**config.mk**
```make
export PLATFORM = ihp-sg13g2
export DESIGN_NAME = alu_op_sequencer
export DESIGN_NICKNAME = d
export VERILOG_FILES = /design/src/rtl/alu_op_sequencer.sv
export SDC_FILE = /design/constraint.sdc
export NUM_CORES = 1
export LEC_CHECK = 0
export ABC_AREA = 1
export BUFFER_PORTS_ARGS = -buffer_cell sg13g2_buf_2
export CAP_MARGIN = 20
export CELL_PAD_IN_SITES_DETAIL_PLACEMENT = 1
export CELL_PAD_IN_SITES_GLOBAL_PLACEMENT = 1
export CORE_MARGIN = 24
export CORE_UTILIZATION = 47
export CTS_CLUSTER_SIZE = 8
export DETAILED_ROUTE_END_ITERATION = 16
export HOLD_SLACK_MARGIN = 0.12
export PLACE_DENSITY = 0.91
export SLEW_MARGIN = 20
export SYNTH_ARGS = -nofsm -noshare
export SYNTH_HDL_FRONTEND = slang
export SYNTH_SLANG_ARGS = --single-unit
```
**constraint.sdc**
```tcl
create_clock -name clk -period 1.4 [get_ports clk]
set_clock_uncertainty 0.15 [all_clocks]
set_input_delay 0.42 -clock clk [delete_from_list [all_inputs] [get_ports clk]]
set_output_delay 0.42 -clock clk [all_outputs]
set_load 0.02 [all_outputs]
```
**src/rtl/alu_op_sequencer.sv**
```systemverilog
// alu_op_sequencer
// Issue stage in front of an unclocked ripple-carry ALU. Operations {cmd,a,b}
// are queued in a small FIFO. The head operation is driven onto the ALU
// through registers and held for SETTLE_CYCLES edges so the carry chain can
// resolve. The ALU outputs are then captured, post-processed (SLT, flag
// masking, zero detect) and offered on a valid/ready result port.
//
// Ports
//   clk, rst_n                      clock, asynchronous active-low reset
//   in_valid/in_ready               operation handshake (in_ready = FIFO not full)
//   in_cmd, in_a, in_b              0 ADD,1 SUB,2 XOR,3 SLT,4 AND,5 NAND,6 NOR,7 OR
//   alu_cmd, alu_a, alu_b           registered operation driven to the ALU
//   alu_res, alu_carryout,
//   alu_overflow                    combinational ALU outputs
//   out_valid/out_ready             result handshake
//   out_res, out_carryout,
//   out_overflow, out_zero          captured result and flags
//   busy                            operation in flight or queued
module alu_op_sequencer #(
    parameter int WIDTH         = 32,
    parameter int DEPTH         = 4,
    parameter int SETTLE_CYCLES = 8
) (
    input  logic             clk,
    input  logic             rst_n,
    input  logic             in_valid,
    output logic             in_ready,
    input  logic [2:0]       in_cmd,
    input  logic [WIDTH-1:0] in_a,
    input  logic [WIDTH-1:0] in_b,
    output logic [2:0]       alu_cmd,
    output logic [WIDTH-1:0] alu_a,
    output logic [WIDTH-1:0] alu_b,
    input  logic [WIDTH-1:0] alu_res,
    input  logic             alu_carryout,
    input  logic             alu_overflow,
    output logic             out_valid,
    input  logic             out_ready,
    output logic [WIDTH-1:0] out_res,
    output logic             out_carryout,
    output logic             out_overflow,
    output logic             out_zero,
    output logic             busy
);

    localparam int PTR_W = (DEPTH > 1) ? $clog2(DEPTH) : 1;
    localparam int CNT_W = $clog2(DEPTH + 1);
    localparam int SET_W = (SETTLE_CYCLES > 1) ? $clog2(SETTLE_CYCLES) : 1;

    localparam logic [CNT_W-1:0] FULL        = CNT_W'(DEPTH);
    localparam logic [SET_W-1:0] SETTLE_INIT = SET_W'(SETTLE_CYCLES - 1);

    localparam logic [1:0] IDLE   = 2'd0;
    localparam logic [1:0] SETTLE = 2'd1;
    localparam logic [1:0] VALID  = 2'd2;

    localparam logic [2:0] CMD_ADD = 3'd0;
    localparam logic [2:0] CMD_SUB = 3'd1;
    localparam logic [2:0] CMD_SLT = 3'd3;

    // SLT is a subtraction; the true signed comparison is sign XOR overflow.
    function automatic logic [WIDTH-1:0] slt_result(input logic [WIDTH-1:0] diff,
                                                     input logic ovf);
        return {{(WIDTH-1){1'b0}}, diff[WIDTH-1] ^ ovf};
    endfunction

    logic [2:0]       fifo_cmd [DEPTH];
    logic [WIDTH-1:0] fifo_a   [DEPTH];
    logic [WIDTH-1:0] fifo_b   [DEPTH];
    logic [PTR_W-1:0] wr_ptr;
    logic [PTR_W-1:0] rd_ptr;
    logic [CNT_W-1:0] count;

    logic [1:0]       state;
    logic [SET_W-1:0] settle_cnt;
    logic [2:0]       op_cmd;     // original command of the op on the ALU

    logic             push;
    logic             pop;
    logic             fifo_empty;
    logic [WIDTH-1:0] cap_res;
    logic             cap_carry;
    logic             cap_ovf;

    assign fifo_empty = (count == '0);
    assign in_ready   = (count < FULL);
    assign push       = in_valid && in_ready;
    // Head leaves the FIFO when the ALU is free: from IDLE, or on the same
    // edge the previous result is handed off.
    assign pop        = !fifo_empty &&
                        ((state == IDLE) || ((state == VALID) && out_ready));
    assign busy       = (state != IDLE) || !fifo_empty;

    // FIFO storage: data only, pointers carry the reset.
    always_ff @(posedge clk) begin
        if (push) begin
            fifo_cmd[wr_ptr] <= in_cmd;
            fifo_a[wr_ptr]   <= in_a;
            fifo_b[wr_ptr]   <= in_b;
        end
    end

    always_ff @(posedge clk or negedge rst_n) begin
        if (!rst_n) begin
            wr_ptr <= '0;
            rd_ptr <= '0;
            count  <= '0;
        end else begin
            if (push) wr_ptr <= wr_ptr + 1'b1;
            if (pop)  rd_ptr <= rd_ptr + 1'b1;
            case ({push, pop})
                2'b10:   count <= count + 1'b1;
                2'b01:   count <= count - 1'b1;
                default: count <= count;
            endcase
        end
    end

    // Capture post-processing of the settled ALU outputs.
    always_comb begin
        cap_res   = alu_res;
        cap_carry = 1'b0;
        cap_ovf   = 1'b0;
        case (op_cmd)
            CMD_ADD, CMD_SUB: begin
                cap_carry = alu_carryout;
                cap_ovf   = alu_overflow;
            end
            CMD_SLT: cap_res = slt_result(alu_res, alu_overflow);
            default: ;
        endcase
    end

    // Issue / settle / capture sequencing.
    always_ff @(posedge clk or negedge rst_n) begin
        if (!rst_n) begin
            state        <= IDLE;
            settle_cnt   <= '0;
            op_cmd       <= '0;
            alu_cmd      <= '0;
            alu_a        <= '0;
            alu_b        <= '0;
            out_valid    <= 1'b0;
            out_res      <= '0;
            out_carryout <= 1'b0;
            out_overflow <= 1'b0;
            out_zero     <= 1'b0;
        end else begin
            case (state)
                IDLE: begin
                    if (pop) state <= SETTLE;
                end
                SETTLE: begin
                    if (settle_cnt != '0) begin
                        settle_cnt <= settle_cnt - 1'b1;
                    end else begin
                        out_res      <= cap_res;
                        out_carryout <= cap_carry;
                        out_overflow <= cap_ovf;
                        out_zero     <= (cap_res == '0);
                        out_valid    <= 1'b1;
                        state        <= VALID;
                    end
                end
                VALID: begin
                    if (out_ready) begin
                        out_valid <= 1'b0;
                        state     <= fifo_empty ? IDLE : SETTLE;
                    end
                end
                default: state <= IDLE;
            endcase

            if (pop) begin
                op_cmd     <= fifo_cmd[rd_ptr];
                alu_cmd    <= (fifo_cmd[rd_ptr] == CMD_SLT) ? CMD_SUB : fifo_cmd[rd_ptr];
                alu_a      <= fifo_a[rd_ptr];
                alu_b      <= fifo_b[rd_ptr];
                settle_cnt <= SETTLE_INIT;
            end
        end
    end

endmodule
```
==> flow_metrics.env, run 1 <==
export IMPL_status="finished, violations left"
export IMPL_failed_checks="negative setup slack"
export IMPL_areaGrowthSynthToFinish_pct=23.0
export IMPL_clk_slew_on_worst_s_h_paths_ns=0.02
export IMPL_kind_of_critical_path="reg2out"
export IMPL_finalWorstSetupSlack_ns=-0.0337
export IMPL_ys_top_cells_by_area="dfrbpq_1 (59%), o21ai_1 (14%), nand2_1 (6.7%)"
export IMPL_initial_core_util=0.477
export IMPL_initial_antenna_violation_count=0
export IMPL_timing_slew_headroom=0.896
export IMPL_tritoncts="done"
export IMPL_grt_remaining_overflow=0
export IMPL_die_width_um=309
export IMPL_holdWs_ns=0.137
export IMPL_timing_final_hold_violations=0
export IMPL_cpMaxStageDelayCell="dfrbpq_1"
export IMPL_critical_path_max_stage_delay_ns=0.20
export IMPL_timing_setup_tns_ns=-0.0337
export IMPL_worstSkewPairLatency_ns=0.34
export IMPL_global_router_s_overall_resource_usage=0.101
export IMPL_max_cap_violations=0
export IMPL_num_rows=68
export IMPL_htree_levels=3
export IMPL_unrepaired_setup_endpoints_after_global_routing="yes"
export IMPL_drv_slew=0
export IMPL_largest_net_degree_at_the_start_of_global_routing=9
export IMPL_grt_pass1_vias=15200
export IMPL_clockBufferDepth=3
export IMPL_io_pins=210
export IMPL_cts_sinks=384
export IMPL_die_area_um2=95400
export IMPL_metal3WireLength_mm=29.9
export IMPL_finalWeightedCongestion=0.540
export IMPL_metal4WireLength_mm=2.15
export IMPL_design_core_area_um2=67000
export IMPL_synth_main_ff_cell="dfrbpq_1"
export IMPL_yosysTopAreaCell="dfrbpq_1"
export IMPL_layout_filler_cells=4389
export IMPL_wire_per_inst_um=30.5
export IMPL_tightest_pin_transition_ns=0.260
export IMPL_yosysMostFrequentCell="o21ai_1"
export IMPL_min_period_ns=1.43
export IMPL_antenna_viol_nets_final=0
export IMPL_cts_buffers=57
export IMPL_power_per_cell_area_nw_per_um2=1170
export IMPL_critical_path_top_delay_family="flip-flops"
export IMPL_yosysWarnings=1
export IMPL_critPathRequiredTime_ns=0.83
export IMPL_cp_cell_sequence="inv_2 > nand4_1 > buf_2"
export IMPL_cp_data_arrival_time_ns=0.86
export IMPL_place_inst=2398
export IMPL_finalSetupViolations=1
export IMPL_detailedRoute_firstIterationViolations=915
export IMPL_post_synth_instance_area_um2=32000
export IMPL_synth_yosys_seq_area_share=0.588
export IMPL_period_utilization=1.02
export IMPL_chipHeight_um=309
export IMPL_route_final_wire_length_mm=75.6
export IMPL_wirelength_metal2_mm=43.5
export IMPL_crit_fanout=3
export IMPL_peakVddDrop_mv=16.3
export IMPL_grt_first_pass_wirelength_mm=114
export IMPL_via_count=14900
export IMPL_avgViaCountPerCell=6.01
export IMPL_number_of_nets_at_the_end_of_the_flow=2586
export IMPL_n_antenna_cell=0
export IMPL_placement_io_buffers=209
export IMPL_post_route_cells_drive_above_1_share=0.178
export IMPL_max_fanout_violation_count=0
export IMPL_yosys_area_top_type_share=0.588
export IMPL_tapcell_inserted=0
export IMPL_drt_drc_violations_left=0
export IMPL_detailed_place_hpwl_mm=54.7
export IMPL_max_freq_ghz=0.697
export IMPL_report_power_total_mw=46.0
export IMPL_yosys_register_bits=384
export IMPL_yosys_cell_types_count=29
export IMPL_clockRootBuffer="buf_8"
export IMPL_static_leakage_nw=1720
export IMPL_final_core_utilization=0.587
export IMPL_syn_avg_cell_area_um2=17.9
export IMPL_ff_latch_area_um2=18800
export IMPL_hold_path_class="reg2reg"
export IMPL_worst_path_buf_inv=2
export IMPL_crit_path_start_kind="flop"
export IMPL_combined_area_of_the_multi_input_logic_cells_um2=10000
export IMPL_post_layout_nonfiller_instances=2479
export IMPL_setup_worst_path_end_class="primary output"
export IMPL_postSynthCellCount=1790
export IMPL_drtPass1Iterations=4
export IMPL_synth_cells_most_frequent="o21ai_1 (496), dfrbpq_1 (384), nand2_1 (296), inv_1 (174), a21oi_1 (78)"
## cell families (layout without fill, tap and decap cells)
| family | after synthesis | in the layout | synth area share |
|---|---|---|---|
| AO/OA/AOI/OAI | 595 | 595 | 0.171 |
| XOR/XNOR | 5 | 5 | 0.00227 |
| multiplexers | 66 | 66 | 0.0374 |
| buffers and inverters | 308 | 730 | 0.0989 |
| AND/OR/NAND/NOR | 431 | 431 | 0.102 |
| other | 1 | 268 | 0.000227 |
| flip-flops | 384 | 384 | 0.588 |
## where the power goes
group	total (mW)	internal, mW	switching [mW]
clock network	8.58	5.43	3.15
logic	13.6	5.66	7.91
registers	23.8	21.9	1.89
total	46.0	33.0	13.0
## layout by cell type (no fill, tap or decap), types with 66 or more instances in the layout
cell	n
buf_1	114
a21oi_1	78
tiehi	268
dfrbpq_1	380
inv_1	173
nand2_1	296
nor2_1	75
o21ai_1	496
mux2_1	66
buf_2	272
## path summary, 6_finish.rpt
kind,startpoint,endpoint,slack [ns],cells after the start
max in group asynchronous,rst_n,alu_a[14],0.48,3
min in group asynchronous,rst_n,out_res[4],0.36,2
hold reg to reg,fifo_cmd[0][2],fifo_cmd[0][2],0.14,2
setup / recovery,state[1],busy,-0.03,3
setup reg to reg,state[0],out_res[25],0.05,8
hold / removal,fifo_cmd[0][2],fifo_cmd[0][2],0.14,2
## cell type report
class | count | area share
inverter | 181 | 0.0261
clock buffer | 57 | 0.0607
multi-input combinational | 1097 | 0.254
sequential | 384 | 0.478
timing repair buffer | 492 | 0.131
tie | 268 | 0.0494
## registers in the layout, indices dropped and copies added, names as in the netlist
name	count
fifo_a	128
fifo_b	128
alu_a	32
alu_b	32
out_res	32
fifo_cmd	12
count	3
settle_cnt	3
alu_cmd	2
op_cmd	2
rd_ptr	2
state	2
wr_ptr	2
out_carryout	1
out_overflow	1
out_valid	1
out_zero	1
## stage by stage
stage,instance area (um^2),setup WS (ns)
2_1_floorplan,33900,0.156
3_3_place_gp,36600,-0.0652
3_5_place_dp,36600,-0.0993
4_1_cts,39200,-0.0485
5_1_grt,39300,-0.0993
6_report,39300,-0.0337
## tightest hold or removal path, stage by stage, from the launching register on
cell,delay [ns]
dfrbpq_1,0.17
nand2_1,0.04
o21ai_1,0.04
## routing by layer
metal   vias to the layer above  global-route usage  share of wire
Metal5                        -                   0              0
Metal2                     7182               0.277           0.58
Metal1                     7339                   -              -
Metal3                      380               0.142           0.40
Metal4                        0            0.000360          0.028
## what timing repair did
action,CTS,global route
hold buffers,16,0
setup buffers,3,5
pin swaps,2,4
endpoints found under the setup margin,2,42
endpoints found under the hold margin,16,0
resized for setup,4,21
No activity file was read; power rests on OpenSTA's default activity.
==> inputs of run 2 (changes only) <==
CORE_UTILIZATION = 51   (was 47)
PLACE_DENSITY = 0.95   (was 0.91)
clock period = 1.8 ns   (was 1.4 ns; I/O delays follow)
==> run 2 against run 1 <==
Effect of this change: cell area decreased by 2.9%; critical path type unchanged; the run now ends clean; non-clock buffer count fell by 45; cell count shrank 1.8%; largest cell class unchanged; hold slack is essentially flat; die area fell by 6.6%; combinational power shrank 27%.
==> flow_metrics.env, run 2 (same netlist as run 1, synthesis figures left out) <==
export IMPL_status="completed"
export IMPL_drv_slew=0
export IMPL_n_antenna_cell=0
export IMPL_period_utilization=0.935
export IMPL_number_of_nets_at_the_end_of_the_flow=2541
export IMPL_design_core_area_um2=61400
export IMPL_max_fanout_violation_count=0
export IMPL_grt_first_pass_wirelength_mm=115
export IMPL_worstSetupStartpoint="count[0]"
export IMPL_wirelength_metal2_mm=42.0
export IMPL_setup_worst_path_end_class="primary output"
export IMPL_cts_buffers=57
export IMPL_clk_slew_on_worst_s_h_paths_ns=0.03
export IMPL_clkPwrFrac=0.190
export IMPL_min_delay_start="fifo_a[0][27]"
export IMPL_critical_path_max_stage_delay_ns=0.23
export IMPL_metal3WireLength_mm=30.4
export IMPL_max_cap_violations=0
export IMPL_peakVddDrop_mv=18.6
export IMPL_largest_net_degree_at_the_start_of_global_routing=9
export IMPL_drt_drc_violations_left=0
export IMPL_placement_io_buffers=209
export IMPL_switchingPower_mw=10.0
export IMPL_static_leakage_nw=1420
export IMPL_final_core_utilization=0.622
export IMPL_crit_path_start_kind="flop"
export IMPL_postCtsHoldBufs=0
export IMPL_timing_slew_headroom=0.859
export IMPL_num_rows=65
export IMPL_max_freq_ghz=0.594
export IMPL_grt_pass1_vias=15400
export IMPL_antenna_viol_nets_final=0
export IMPL_die_width_um=298
export IMPL_metal4WireLength_mm=2.87
export IMPL_tritoncts="done"
export IMPL_combined_area_of_the_multi_input_logic_cells_um2=10000
export IMPL_critical_path_top_delay_family="simple AND/OR/NAND/NOR gates"
export IMPL_hold_path_class="reg2reg"
export IMPL_critPathRequiredTime_ns=1.11
export IMPL_power_frac_seq=0.528
export IMPL_power_internal_mw=25.1
export IMPL_global_router_s_overall_resource_usage=0.109
export IMPL_die_area_um2=89100
export IMPL_cts_repair_resize_count=0
export IMPL_initial_antenna_violation_count=0
export IMPL_min_period_ns=1.68
export IMPL_cp_cell_sequence="nor2_2 > nand4_1 > buf_2"
export IMPL_clockRootBuffer="buf_8"
export IMPL_detailedRoute_firstIterationViolations=912
export IMPL_initial_core_util=0.520
export IMPL_areaGrowthSynthToFinish_pct=19.5
export IMPL_cpMaxStageDelayCell="dfrbpq_1"
export IMPL_final_common_cell="o21ai_1"
export IMPL_postLayoutCellArea_um2=38200
export IMPL_power_per_cell_area_nw_per_um2=920
export IMPL_cp_data_arrival_time_ns=0.99
export IMPL_dpl_cell_area_um2=35800
export IMPL_comb_power_share=0.282
export IMPL_report_power_total_mw=35.2
export IMPL_via_count=14700
export IMPL_tapcell_inserted=0
export IMPL_worstReg2RegStart="settle_cnt[0]"
export IMPL_tightest_pin_transition_ns=0.353
export IMPL_cts_sinks=384
export IMPL_detailed_place_hpwl_mm=55.2
export IMPL_drtPass1Iterations=5
export IMPL_clockBufferDepth=3
export IMPL_timing_final_hold_violations=0
export IMPL_wire_per_inst_um=31.0
export IMPL_finalWeightedCongestion=0.559
export IMPL_ff_latch_area_um2=18800
export IMPL_post_route_cells_drive_above_1_share=0.141
export IMPL_layout_filler_cells=4027
export IMPL_grt_remaining_overflow=0
export IMPL_avgViaCountPerCell=6.03
export IMPL_chipHeight_um=298
export IMPL_power_switching_share=0.285
export IMPL_kind_of_critical_path="reg2out"
export IMPL_worst_path_buf_inv=1
export IMPL_postCtsSetupRepairBufs=0
export IMPL_finalSetupViolations=0
export IMPL_biggestRegsByFlops="fifo_a (128), fifo_b (128)"
export IMPL_commonest_cells_after_routing_fill_and_taps_aside="o21ai_1 (496), dfrbpq_1 (384), nand2_1 (296)"
export IMPL_io_pins=210
export IMPL_worstSkewPairLatency_ns=0.33
export IMPL_unrepaired_setup_endpoints_after_global_routing="no"
export IMPL_crit_fanout=3
export IMPL_timing_setup_tns_ns=0
export IMPL_htree_levels=3
export IMPL_route_final_wire_length_mm=75.4
## run 2: final timing paths
| check | end | slack (ns) | cells after the start |
|---|---|---|---|
| setup / recovery | busy | 0.12 | 3 |
| min in group asynchronous | alu_b[15] | 0.38 | 1 |
| max in group asynchronous | out_res[19] | 0.73 | 3 |
| hold reg to reg | fifo_a[0][27] | 0.14 | 2 |
| setup reg to reg | out_res[10] | 0.18 | 7 |
| hold / removal | fifo_a[0][27] | 0.14 | 2 |
## run 2: routing by layer
layer | vias up | track usage | part of all wire
Metal5 | - | 0 | 0.00025
Metal4 | 4 | 0.00436 | 0.038
Metal3 | 426 | 0.157 | 0.40
Metal2 | 6979 | 0.290 | 0.56
Metal1 | 7257 | - | -
## run 2: area by class of cell
class	instances	area share
Clock buffer	57	0.0625
Inverter	181	0.0268
Multi-Input combinational cell	1097	0.262
Sequential cell	384	0.492
Tie cell	268	0.0509
Timing Repair Buffer	447	0.106
## run 2: metrics by stage
stage / hold slack, ns / instances / worst slack [ns]
after floorplan: 0.115 / 2057 / 0.436
after global placement: 0.125 / 2374 / 0.160
after detailed placement: 0.131 / 2377 / 0.0614
after CTS: 0.139 / 2434 / 0.0946
after global routing: 0.154 / 2434 / 0.0379
final: 0.137 / 2434 / 0.118
## run 2: power by group through the flow
stage / Sequential, mW / Combinational, mW / Clock, mW
floorplan: 18.6 / 6.33 / 0
global placement: 18.3 / 9.00 / 0
detailed placement: 18.5 / 9.62 / 0
CTS: 18.6 / 9.94 / 6.69
global route: 18.8 / 11.0 / 7.00
finish: 18.6 / 9.92 / 6.68
## run 2: worst min-delay path, stage by stage, from the launching register on
cell      delay, ns
dfrbpq_1       0.18
nand2_1        0.04
o21ai_1        0.04
==> inputs of run 3 (changes only) <==
ABC_AREA = 0   (was 1)
CORE_UTILIZATION = 54   (was 51)
PLACE_DENSITY = 0.91   (was 0.95)
==> run 3 against run 2 <==
Effect of this change: sequential cell count did not move; core utilization up 4.2 points; sequential share of layout area up 1.6 points; first-iteration DRC count shrank 55%; area after synthesis decreased by 4.3%; power decreased by 3.5%; clock-buffer cell count unchanged; register-to-register slack better by 0.17 ns; non-clock buffer count decreased by 108; wire length shrank 23%; fmax grew 6.2%; setup slack better by 0.099 ns; highest routed layer is now Metal4.
==> flow_metrics.env, run 3 <==
export IMPL_status="completed"
export IMPL_final_common_cell="dfrbpq_1"
export IMPL_cts_sinks=384
export IMPL_initial_antenna_violation_count=0
export IMPL_yosysMostFrequentCell="dfrbpq_1"
export IMPL_postCtsHoldBufs=0
export IMPL_unrepaired_setup_endpoints_after_global_routing="no"
export IMPL_clk_slew_on_worst_s_h_paths_ns=0.03
export IMPL_synth_main_ff_cell="dfrbpq_1"
export IMPL_clockBufferDepth=3
export IMPL_period_utilization=0.880
export IMPL_r2r_setup_slack_ns=0.35
export IMPL_min_delay_start="out_res[29]"
export IMPL_post_synth_instance_area_um2=30600
export IMPL_global_router_s_overall_resource_usage=0.0916
export IMPL_max_cap_violations=0
export IMPL_biggestRegsByFlops="fifo_a (128), fifo_b (128)"
export IMPL_yosys_area_top_type_share=0.615
export IMPL_detailed_place_hpwl_mm=43.4
export IMPL_post_layout_nonfiller_instances=1623
export IMPL_timing_slew_headroom=0.885
export IMPL_whs_endpoint="out_res[29]"
export IMPL_cpMaxStageDelayCell="dfrbpq_1"
export IMPL_max_freq_ghz=0.631
export IMPL_placement_io_buffers=209
export IMPL_postSynthCellCount=1034
export IMPL_areaGrowthSynthToFinish_pct=20.8
export IMPL_power_per_cell_area_nw_per_um2=918
export IMPL_holdWs_ns=0.133
export IMPL_yosysTopAreaCell="dfrbpq_1"
export IMPL_clkPwrFrac=0.194
export IMPL_finalSetupViolations=0
export IMPL_grt_pass1_vias=11200
export IMPL_worst_r2r_cell_count=6
export IMPL_route_final_wire_length_mm=57.7
export IMPL_static_leakage_nw=1320
export IMPL_design_core_area_um2=55700
export IMPL_ys_top_cells_by_area="dfrbpq_1 (61%), mux2_1 (20%), mux4_1 (8.3%)"
export IMPL_setup_worst_path_end_class="primary output"
export IMPL_postCtsSetupRepairBufs=0
export IMPL_worst_path_buf_inv=1
export IMPL_n_antenna_cell=0
export IMPL_hold_path_class="reg2reg"
export IMPL_power_frac_seq=0.550
export IMPL_switchingPower_mw=7.37
export IMPL_critical_path_top_delay_family="simple AND/OR/NAND/NOR gates"
export IMPL_via_count=9694
export IMPL_drt_drc_violations_left=0
export IMPL_tapcell_inserted=0
export IMPL_yosys_register_bits=384
export IMPL_grt_remaining_overflow=0
export IMPL_largest_net_degree_at_the_start_of_global_routing=9
export IMPL_die_area_um2=81800
export IMPL_layout_filler_cells=2915
export IMPL_chipHeight_um=286
export IMPL_io_pins=210
export IMPL_timing_final_hold_violations=0
export IMPL_power_switching_share=0.217
export IMPL_cp_cell_sequence="nor3_2 > nand2_1 > buf_2"
export IMPL_finalWeightedCongestion=0.582
export IMPL_power_internal_mw=26.6
export IMPL_synth_yosys_seq_area_share=0.615
export IMPL_cts_buffers=57
export IMPL_avgViaCountPerCell=5.97
export IMPL_die_width_um=286
export IMPL_worstReg2RegStart="count[2]"
export IMPL_critPathRequiredTime_ns=1.11
export IMPL_number_of_nets_at_the_end_of_the_flow=1730
export IMPL_antenna_viol_nets_final=0
export IMPL_detailedRoute_firstIterationViolations=410
export IMPL_tightest_pin_transition_ns=0.287
export IMPL_synth_cells_most_frequent="dfrbpq_1 (384), mux2_1 (330), nand2_1 (70), mux4_1 (67), o21ai_1 (41)"
export IMPL_timing_setup_tns_ns=0
export IMPL_tritoncts="done"
export IMPL_finalWorstSetupSlack_ns=0.216
export IMPL_crit_fanout=5
export IMPL_crit_path_start_kind="flop"
export IMPL_holdPathStages=2
export IMPL_critical_r2r_capture="fifo_a[3][28]"
export IMPL_drtPass1Iterations=4
export IMPL_min_period_ns=1.58
export IMPL_yosysWarnings=1
export IMPL_comb_power_share=0.256
export IMPL_cp_data_arrival_time_ns=0.89
export IMPL_htree_levels=3
export IMPL_worstSkewPairLatency_ns=0.32
export IMPL_initial_core_util=0.549
export IMPL_num_rows=62
export IMPL_kind_of_critical_path="reg2out"
export IMPL_grt_first_pass_wirelength_mm=86.2
export IMPL_wire_per_inst_um=35.6
export IMPL_preCtsSetupSlack_ns=-0.0482
export IMPL_place_inst=1566
export IMPL_yosys_cell_types_count=33
export IMPL_critical_path_max_stage_delay_ns=0.22
export IMPL_max_fanout_violation_count=0
export IMPL_clockRootBuffer="buf_8"
export IMPL_drv_slew=0
export IMPL_syn_avg_cell_area_um2=29.6
export IMPL_post_route_cells_drive_above_1_share=0.219
export IMPL_peakVddDrop_mv=8.71
export IMPL_commonest_cells_after_routing_fill_and_taps_aside="dfrbpq_1 (384), mux2_1 (330), tiehi (268)"
run 3: worst max-delay path by stage:
stage / from / endpoint / slack (ns) / cells past startpoint
after floorplan: in_valid / fifo_a[0][10] / 0.21 / 8
after global placement: in_valid / fifo_b[0][16] / -0.009 / 7
after detailed placement: in_valid / fifo_a[3][28] / -0.05 / 7
after CTS: count[2] / busy / 0.09 / 3
after global routing: count[2] / busy / 0.10 / 3
final: count[2] / busy / 0.22 / 3
run 3: tightest hold or removal path, delay by kind of cell, from the launching register on:
family,cells,cell delay (ns)
simple gates,1,0.04
compound gates,1,0.04
flops,1,0.17
run 3: layout make-up:
| type | instances | area (um^2) | share of cell area |
|---|---|---|---|
| flip-flops and latches | 384 | 18800 | 0.509 |
| multi-input cells | 569 | 10200 | 0.275 |
| repair buffers | 339 | 3630 | 0.0983 |
| clock buffers | 57 | 2390 | 0.0646 |
| tie cells | 268 | 1950 | 0.0526 |
| inverters | 6 | 32.7 | 0.000883 |
run 3: kinds of logic after synthesis:
kind of cell | count (synthesis) | synth area share
compound gates | 46 | 0.0139
xor+xnor | 8 | 0.00380
buf+inv | 80 | 0.0533
flops | 384 | 0.615
mux | 404 | 0.284
other cells | 1 | 0.000237
simple gates | 111 | 0.0302
run 3: what timing repair did:
item	CTS	global route
setup endpoints to repair	0	1
endpoints found under the hold margin	0	0
gates resized for setup	0	1
run 3: power groups by stage:
| stage | sequential, mW | combinational, mW | clock [mW] |
|---|---|---|---|
| after floorplan | 18.7 | 6.06 | 0 |
| after global placement | 18.6 | 8.40 | 0 |
| after detailed placement | 18.7 | 8.66 | 0 |
| after CTS | 18.7 | 8.79 | 6.64 |
| after global routing | 19.0 | 9.35 | 6.93 |
| final | 18.6 | 8.69 | 6.59 |
run 3: routing by layer:
metal   vias to the layer above  wire length [um]  track usage
Metal4                        0               817      0.00231
Metal3                       85             25400        0.145
Metal2                     4544             31500        0.227
Metal1                     5065                 -            -
Metal5                        -                 0            0
run 3: through the flow:
step,power [mW],util,cell area [um^2]
final,33.9,0.664,37000
after CTS,34.1,0.664,37000
after floorplan,24.7,-,32500
after global routing,35.3,0.664,37000
after detailed placement,27.4,0.621,34600
after global placement,27.0,0.621,34600
